===== src/rtl/css_mcu0_el2_dec_dbg_cmd_seq_if.sv =====
// ---------------------------------------------------------------------------
// css_mcu0_el2_dec_dbg_cmd_seq_if
//
// Purpose: command/response channel between the debug module and the debug
// abstract-command sequencer. The debug module side uses the master modport
// and the sequencer uses the slave modport.
//
// Signals:
//   dm_cmd_valid  master->slave  command present
//   dm_cmd_ready  slave->master  sequencer can accept a command
//   dm_cmd_write  master->slave  1 = write, 0 = read
//   dm_cmd_type   master->slave  0 = GPR, 1 = CSR, 2/3 = unsupported
//   dm_cmd_addr   master->slave  register/CSR address
//   dm_cmd_wdata  master->slave  write data
//   dm_rsp_valid  slave->master  response available
//   dm_rsp_ready  master->slave  response accepted
//   dm_rsp_fail   slave->master  command failed
//   dm_rsp_rdata  slave->master  read data (0 for writes and failures)
// ---------------------------------------------------------------------------
interface css_mcu0_el2_dec_dbg_cmd_seq_if;
  logic        dm_cmd_valid;
  logic        dm_cmd_ready;
  logic        dm_cmd_write;
  logic [1:0]  dm_cmd_type;
  logic [31:0] dm_cmd_addr;
  logic [31:0] dm_cmd_wdata;
  logic        dm_rsp_valid;
  logic        dm_rsp_ready;
  logic        dm_rsp_fail;
  logic [31:0] dm_rsp_rdata;

  modport master (
    output dm_cmd_valid, dm_cmd_write, dm_cmd_type, dm_cmd_addr, dm_cmd_wdata,
    output dm_rsp_ready,
    input  dm_cmd_ready, dm_rsp_valid, dm_rsp_fail, dm_rsp_rdata
  );

  modport slave (
    input  dm_cmd_valid, dm_cmd_write, dm_cmd_type, dm_cmd_addr, dm_cmd_wdata,
    input  dm_rsp_ready,
    output dm_cmd_ready, dm_rsp_valid, dm_rsp_fail, dm_rsp_rdata
  );
endinterface


===== src/rtl/css_mcu0_el2_dec_dbg_cmd_seq.sv =====
// ---------------------------------------------------------------------------
// css_mcu0_el2_dec_dbg_cmd_seq
//
// Purpose: debug abstract-command sequencer in front of the decode
// instruction-buffer control. Accepts one GPR/CSR command at a time from the
// debug module, waits for a halted core with an idle pipe, injects the
// command into decode with a one-cycle strobe, waits for completion and
// returns status/read data. Both wait states are guarded by a timeout.
//
// Parameters:
//   TIMEOUT_CYCLES  cycles allowed in a wait state before a fail response
//                   (0 = wait forever)
//
// Ports:
//   clk, rst_l      clock, asynchronous active-low reset
//   dm              debug module command/response channel (slave side)
//   dbg_halted      core is in debug halt
//   dbg_pipe_idle   pipeline empty, no pending writeback
//   dbg_cmd_valid   one-cycle injection strobe to decode
//   dbg_cmd_write   latched write flag
//   dbg_cmd_type    latched command type
//   dbg_cmd_addr    latched register/CSR address
//   dbg_cmd_wdata   latched write data (rs1 path)
//   dbg_cmd_done    injected command finished
//   dbg_cmd_fail    qualifies dbg_cmd_done: the command faulted
//   dbg_cmd_rdata   read result, valid with dbg_cmd_done
//   dbg_seq_busy    sequencer not idle
// ---------------------------------------------------------------------------
module css_mcu0_el2_dec_dbg_cmd_seq #(
  parameter int unsigned TIMEOUT_CYCLES = 256
) (
  input  logic                           clk,
  input  logic                           rst_l,
  css_mcu0_el2_dec_dbg_cmd_seq_if.slave  dm,
  input  logic                           dbg_halted,
  input  logic                           dbg_pipe_idle,
  output logic                           dbg_cmd_valid,
  output logic                           dbg_cmd_write,
  output logic [1:0]                     dbg_cmd_type,
  output logic [31:0]                    dbg_cmd_addr,
  output logic [31:0]                    dbg_cmd_wdata,
  input  logic                           dbg_cmd_done,
  input  logic                           dbg_cmd_fail,
  input  logic [31:0]                    dbg_cmd_rdata,
  output logic                           dbg_seq_busy
);

  // A zero timeout still needs a legal one-bit counter; it simply never
  // compares as expired.
  localparam int unsigned CNT_W = (TIMEOUT_CYCLES == 0) ? 1 : $clog2(TIMEOUT_CYCLES + 1);
  localparam logic [CNT_W-1:0] CNT_LIMIT  = CNT_W'(TIMEOUT_CYCLES);
  localparam logic [CNT_W-1:0] CNT_MAX    = {CNT_W{1'b1}};
  localparam logic             TIMEOUT_EN = (TIMEOUT_CYCLES != 0);

  typedef enum logic [2:0] {
    S_IDLE,
    S_WAIT_IDLE,
    S_ISSUE,
    S_WAIT_DONE,
    S_RESP
  } state_t;

  state_t      state;
  state_t      state_nxt;
  logic [CNT_W-1:0] cnt;
  logic [CNT_W-1:0] cnt_nxt;
  logic [CNT_W-1:0] cnt_inc;

  logic        cmd_write_q;
  logic [1:0]  cmd_type_q;
  logic [31:0] cmd_addr_q;
  logic [31:0] cmd_wdata_q;

  logic        rsp_fail_q;
  logic        rsp_fail_nxt;
  logic [31:0] rsp_rdata_q;
  logic [31:0] rsp_rdata_nxt;

  logic        cmd_accept;
  logic        core_ready;
  logic        timed_out;

  // Handshake and condition decode. The counter saturates so a disabled
  // timeout can never wrap back into a false expiry.
  always_comb begin
    cmd_accept = (state == S_IDLE) && dm.dm_cmd_valid;
    core_ready = dbg_halted && dbg_pipe_idle;
    timed_out  = TIMEOUT_EN && (cnt == CNT_LIMIT);
    cnt_inc    = (cnt == CNT_MAX) ? cnt : cnt + CNT_W'(1);
  end

  // Next-state and response-field logic. Success is always tested before the
  // timeout so a coincident completion is never reported as a failure. The
  // counter is held at zero outside the wait states, which clears it on entry.
  always_comb begin
    state_nxt     = state;
    cnt_nxt       = '0;
    rsp_fail_nxt  = rsp_fail_q;
    rsp_rdata_nxt = rsp_rdata_q;

    case (state)
      S_IDLE: begin
        if (cmd_accept) begin
          if (dm.dm_cmd_type[1]) begin
            state_nxt     = S_RESP;
            rsp_fail_nxt  = 1'b1;
            rsp_rdata_nxt = '0;
          end else begin
            state_nxt = S_WAIT_IDLE;
          end
        end
      end

      S_WAIT_IDLE: begin
        cnt_nxt = cnt_inc;
        if (core_ready) begin
          state_nxt = S_ISSUE;
        end else if (timed_out) begin
          state_nxt     = S_RESP;
          rsp_fail_nxt  = 1'b1;
          rsp_rdata_nxt = '0;
        end
      end

      S_ISSUE: begin
        state_nxt = S_WAIT_DONE;
      end

      S_WAIT_DONE: begin
        cnt_nxt = cnt_inc;
        if (dbg_cmd_done) begin
          state_nxt     = S_RESP;
          rsp_fail_nxt  = dbg_cmd_fail;
          rsp_rdata_nxt = (!cmd_write_q && !dbg_cmd_fail) ? dbg_cmd_rdata : '0;
        end else if (timed_out) begin
          state_nxt     = S_RESP;
          rsp_fail_nxt  = 1'b1;
          rsp_rdata_nxt = '0;
        end
      end

      S_RESP: begin
        if (dm.dm_rsp_ready) begin
          state_nxt     = S_IDLE;
          rsp_fail_nxt  = 1'b0;
          rsp_rdata_nxt = '0;
        end
      end

      default: begin
        state_nxt = S_IDLE;
      end
    endcase
  end

  // State, counter and response registers.
  always_ff @(posedge clk or negedge rst_l) begin
    if (!rst_l) begin
      state       <= S_IDLE;
      cnt         <= '0;
      rsp_fail_q  <= 1'b0;
      rsp_rdata_q <= '0;
    end else begin
      state       <= state_nxt;
      cnt         <= cnt_nxt;
      rsp_fail_q  <= rsp_fail_nxt;
      rsp_rdata_q <= rsp_rdata_nxt;
    end
  end

  // Command payload is captured only on acceptance, so it stays stable for
  // decode from ISSUE through WAIT_DONE.
  always_ff @(posedge clk or negedge rst_l) begin
    if (!rst_l) begin
      cmd_write_q <= 1'b0;
      cmd_type_q  <= '0;
      cmd_addr_q  <= '0;
      cmd_wdata_q <= '0;
    end else if (cmd_accept) begin
      cmd_write_q <= dm.dm_cmd_write;
      cmd_type_q  <= dm.dm_cmd_type;
      cmd_addr_q  <= dm.dm_cmd_addr;
      cmd_wdata_q <= dm.dm_cmd_wdata;
    end
  end

  // Every output is a flop or a pure state decode; nothing from the dm
  // inputs reaches the dm outputs combinationally.
  always_comb begin
    dm.dm_cmd_ready = (state == S_IDLE);
    dm.dm_rsp_valid = (state == S_RESP);
    dm.dm_rsp_fail  = rsp_fail_q;
    dm.dm_rsp_rdata = rsp_rdata_q;
    dbg_cmd_valid   = (state == S_ISSUE);
    dbg_cmd_write   = cmd_write_q;
    dbg_cmd_type    = cmd_type_q;
    dbg_cmd_addr    = cmd_addr_q;
    dbg_cmd_wdata   = cmd_wdata_q;
    dbg_seq_busy    = (state != S_IDLE);
  end

endmodule


===== src/flat_wrapper.sv =====
// flat-port wrapper written by rule: the top's interface ports become plain ports
module css_mcu0_el2_dec_dbg_cmd_seq_flat 
#(
  parameter int unsigned TIMEOUT_CYCLES = 256
)
  (clk, rst_l, dbg_halted, dbg_pipe_idle, dbg_cmd_valid, dbg_cmd_write, dbg_cmd_type, dbg_cmd_addr, dbg_cmd_wdata, dbg_cmd_done, dbg_cmd_fail, dbg_cmd_rdata, dbg_seq_busy, dm_dm_cmd_valid, dm_dm_cmd_write, dm_dm_cmd_type, dm_dm_cmd_addr, dm_dm_cmd_wdata, dm_dm_rsp_ready, dm_dm_cmd_ready, dm_dm_rsp_valid, dm_dm_rsp_fail, dm_dm_rsp_rdata);
  css_mcu0_el2_dec_dbg_cmd_seq_if dm_i ();
  input  logic clk;
  input  logic rst_l;
  input  logic dbg_halted;
  input  logic dbg_pipe_idle;
  output logic dbg_cmd_valid;
  output logic dbg_cmd_write;
  output logic [1:0] dbg_cmd_type;
  output logic [31:0] dbg_cmd_addr;
  output logic [31:0] dbg_cmd_wdata;
  input  logic dbg_cmd_done;
  input  logic dbg_cmd_fail;
  input  logic [31:0] dbg_cmd_rdata;
  output logic dbg_seq_busy;
  input wire logic [$bits(dm_i.dm_cmd_valid)-1:0] dm_dm_cmd_valid;
  input wire logic [$bits(dm_i.dm_cmd_write)-1:0] dm_dm_cmd_write;
  input wire logic [$bits(dm_i.dm_cmd_type)-1:0] dm_dm_cmd_type;
  input wire logic [$bits(dm_i.dm_cmd_addr)-1:0] dm_dm_cmd_addr;
  input wire logic [$bits(dm_i.dm_cmd_wdata)-1:0] dm_dm_cmd_wdata;
  input wire logic [$bits(dm_i.dm_rsp_ready)-1:0] dm_dm_rsp_ready;
  output wire logic [$bits(dm_i.dm_cmd_ready)-1:0] dm_dm_cmd_ready;
  output wire logic [$bits(dm_i.dm_rsp_valid)-1:0] dm_dm_rsp_valid;
  output wire logic [$bits(dm_i.dm_rsp_fail)-1:0] dm_dm_rsp_fail;
  output wire logic [$bits(dm_i.dm_rsp_rdata)-1:0] dm_dm_rsp_rdata;
  assign dm_i.dm_cmd_valid = dm_dm_cmd_valid;
  assign dm_i.dm_cmd_write = dm_dm_cmd_write;
  assign dm_i.dm_cmd_type = dm_dm_cmd_type;
  assign dm_i.dm_cmd_addr = dm_dm_cmd_addr;
  assign dm_i.dm_cmd_wdata = dm_dm_cmd_wdata;
  assign dm_i.dm_rsp_ready = dm_dm_rsp_ready;
  assign dm_dm_cmd_ready = dm_i.dm_cmd_ready;
  assign dm_dm_rsp_valid = dm_i.dm_rsp_valid;
  assign dm_dm_rsp_fail = dm_i.dm_rsp_fail;
  assign dm_dm_rsp_rdata = dm_i.dm_rsp_rdata;
  css_mcu0_el2_dec_dbg_cmd_seq #(.TIMEOUT_CYCLES(TIMEOUT_CYCLES)) u_core (.clk(clk), .rst_l(rst_l), .dm(dm_i), .dbg_halted(dbg_halted), .dbg_pipe_idle(dbg_pipe_idle), .dbg_cmd_valid(dbg_cmd_valid), .dbg_cmd_write(dbg_cmd_write), .dbg_cmd_type(dbg_cmd_type), .dbg_cmd_addr(dbg_cmd_addr), .dbg_cmd_wdata(dbg_cmd_wdata), .dbg_cmd_done(dbg_cmd_done), .dbg_cmd_fail(dbg_cmd_fail), .dbg_cmd_rdata(dbg_cmd_rdata), .dbg_seq_busy(dbg_seq_busy));
endmodule

===== config.mk =====
export PLATFORM = ihp-sg13g2
export DESIGN_NAME = css_mcu0_el2_dec_dbg_cmd_seq_flat
export DESIGN_NICKNAME = d
export VERILOG_FILES = /design/src/rtl/css_mcu0_el2_dec_dbg_cmd_seq_if.sv /design/src/rtl/css_mcu0_el2_dec_dbg_cmd_seq.sv /design/src/flat_wrapper.sv
export SDC_FILE = /design/constraint.sdc
export NUM_CORES = 1
export LEC_CHECK = 0
export ABC_CLOCK_PERIOD_IN_PS = 1800
export BUFFER_PORTS_ARGS = -buffer_cell sg13g2_buf_4
export CORE_MARGIN = 20
export CORE_UTILIZATION = 45
export DETAILED_ROUTE_END_ITERATION = 7
export PLACE_DENSITY = 0.84
export SYNTH_ARGS = -nofsm -noshare
export SYNTH_HDL_FRONTEND = slang
export SYNTH_SLANG_ARGS = --single-unit
export TNS_END_PERCENT = 5

===== constraint.sdc =====
create_clock -name clk -period 1.8 [get_ports clk]
set_input_delay 0.36 -clock clk [delete_from_list [all_inputs] [get_ports clk]]
set_output_delay 0.36 -clock clk [all_outputs]
set_load 0.03 [all_outputs]

==> results.toml <==
[outcome]
run_status = "complete, but fails checks"
violations = "fanout limit"

[placement]
gp_congestion = 0.591
dpl.hpwl_um = 16800
io_buffers = 210

[critical_path]
cp_max_fo = 8
critical_path_class = "flip-flop to flip-flop"
critical_path_required_ns = 2.01
r2r-start = "u_core.cnt[7]"
path_cells = "nor4_1 > nand3_1 > a22oi_1 > buf_8 > buf_1 > o21ai_1"
startpoint = "u_core.cnt[7]"
crit_path_max_incr_delay_ns = 0.27
critPathTopFamily = "simple AND/OR/NAND/NOR gates"
crit_path_end_kind = "flip-flop"
cp.arrival_ns = 1.66
critPathBufInv = 2
critical_path.slowest_cell = "a22oi_1"
cp-start-kind = "flip-flop"

[cts]
clockBufferDepth = 2
cts_max_level = 4
cts_tree = "built"
ctsHoldBuffers = 0
clk_pin_slew_ns = 0.04
cts-resized-gates = 0
postCtsSetupBuffers = 0
clock_latency_ns = 0.34
numCtsBuffers = 17
cts_root_buffer = "buf_4"
cts.sink_count = 112

[detailed_routing]
wl_per_cell_um = 31.2
drc_errors = 0
ant_nets = 0
dr.pass1.iters = 4
viasPerCell = 5.57
wl_metal3_um = 8470
vias = 3497
drt-initial-drc-count = 163
wirelength_um = 19600
wl_metal4_um = 143
top_layer_used = "Metal4"
wirelength_metal2_um = 11000

[grt]
grt_pass1_wl_um = 29400
grtUsageTotal_pct = 8.51
grt_overflow_total = 0
antenna_found_initial = 0
grt_pass1_vias = 3910
grt_max_degree = 17

[sta]
worst_hold_slack_ns = 0.184
worst_slew_pin_slew_ns = 0.306
grt_setup_unrepaired = "no"
slew_headroom_pct = 87.8
drv_fanout = 1
skew_ns = 0.00328
finalSetupViolCount = 0
min_period_ns = 1.45
tns_ns = 0
slew_viol_final = 0
period_share_pct = 80.7
max_freq_mhz = 688
hold_violations = 0

[final_layout]
diodes = 0
multi_input_area_mm2 = 0.00248
fill_cells = 796
num-nets-final = 737
register_area_mm2 = 0.00549
drive_above_1_share_pct = 37.3
area_delta_synth_final_pct = 42.6

[power_and_ir_drop]
p_leak_nw = 494
p_int_w = 0.00687
swShare_pct = 26.8
pwr_density_cell_mw_per_mm2 = 783
seqPwrFrac_pct = 52.6
peakVddDrop_uv = 11000
p_sw_w = 0.00252
power_frac_comb_pct = 34.3
clkPwrFrac_pct = 13.1

[floorplanning]
coreArea_mm2 = 0.0180
chipWidth_um = 177
die_y_um = 177
ios = 211
die-area_mm2 = 0.0312
start_util_pct = 46.6
rows = 35
well_tap_count = 0

[synth]
yosysTopAreaCell = "dfrbpq_1"
yosys.cell_types.count = 27
ys_warn_count = 1
synthTopCellsByArea = "dfrbpq_1 (65%), mux2_1 (15%), o21ai_1 (3.8%)"
synthTopCellsByCount = "dfrbpq_1 (112), mux2_1 (70), inv_1 (40)"
synth_cells = 372
synthFlopType = "dfrbpq_1"
syn_area_mm2 = 0.00840
seq_area_frac_synth_pct = 65.3
yosysMostFrequentCell = "dfrbpq_1"
syn_area_per_cell_um2 = 22.6
syn_nets = 479
synth_top_area_share_pct = 65.3
ys_ff_latch = 112

[min_path]
hold_start = "dbg_cmd_rdata[14]"
hp-class = "primary input to flip-flop"

[flow_run]
drv_cap = 0
## cell type report
class | instances | area share, %
Clock buffer | 17 | 3.27
Sequential cell | 112 | 45.8
Timing Repair Buffer | 256 | 28.4
Inverter | 40 | 1.82
Multi-Input combinational cell | 203 | 20.7
## kinds of logic (layout without fill, tap and decap cells)
family / Yosys count / count (layout) / synth area share, %
buffers and inverters: 57 / 313 / 5.16
and+or+nand+nor: 84 / 84 / 8.97
muxes: 70 / 70 / 15.1
AOI/OAI and AO/OA: 49 / 49 / 5.42
DFF: 112 / 112 / 65.3
## through the flow
stage / utilization [%] / worst slack (ns) / total power [W] / cell area [um^2] / std cells
after floorplan: - / 0.706 / 0.00673 / 8400 / 372
final: 66.4 / 0.348 / 0.00938 / 12000 / 628
after global placement: 64.2 / 0.404 / 0.00817 / 11600 / 611
after global routing: 66.4 / 0.262 / 0.00976 / 12000 / 628
after CTS: 66.4 / 0.354 / 0.00948 / 12000 / 628
after detailed placement: 64.2 / 0.317 / 0.00825 / 11600 / 611
## registers in the layout, indices dropped and copies added (netlist names)
name,flops
u_core.dm.dm_rsp_rdata,32
u_core.dbg_cmd_type,2
u_core.dbg_cmd_write,1
u_core.cnt,9
u_core.state,3
u_core.dbg_cmd_wdata,32
u_core.dbg_cmd_addr,32
u_core.dm.dm_rsp_fail,1
## cell usage in the layout (no fill, tap or decap), types with 5 or more instances in the layout
cell	instances
a21oi_1	10
o21ai_1	35
mux2_1	70
or2_1	5
inv_1	40
buf_4	211
nor2_1	6
buf_1	42
buf_8	17
nand2_1	35
nand3_1	5
dfrbpq_1	112
nor3_1	5
## metal layers
layer / up-vias / track usage, %
Metal3: 34 / 12.8
Metal1: 1853 / -
Metal5: - / 0
Metal4: 0 / 0
Metal2: 1610 / 22.4
## path summary, 6_finish.rpt
kind | to | slack, ns | cells past startpoint
max in group asynchronous | u_core.dm.dm_rsp_rdata[13] | 1.04 | 3
min in group asynchronous | u_core.dbg_cmd_addr[6] | 0.22 | 1
worst min register to register | u_core.dm.dm_rsp_rdata[14] | 0.30 | 2
worst max-delay path | u_core.dm.dm_rsp_rdata[6] | 0.35 | 6
worst min-delay path | u_core.dm.dm_rsp_rdata[14] | 0.18 | 3
worst max register to register | u_core.dm.dm_rsp_rdata[6] | 0.35 | 6
## worst reg2reg max path: cells and delay by family (launching register included)
kind,cells,stage delay (ns)
buffers and inverters,2,0.33
AO/OA/AOI/OAI,2,0.38
AND/OR/NAND/NOR,2,0.39
flip-flops,1,0.23
## power groups by stage
stage | combinational, W | clock (W) | sequential [W]
after floorplan | 0.00110 | 0 | 0.00563
after global placement | 0.00321 | 0 | 0.00496
after detailed placement | 0.00327 | 0 | 0.00497
after CTS | 0.00327 | 0.00125 | 0.00495
after global routing | 0.00341 | 0.00133 | 0.00502
final | 0.00322 | 0.00123 | 0.00493
Power figures use the tool's default switching activity.
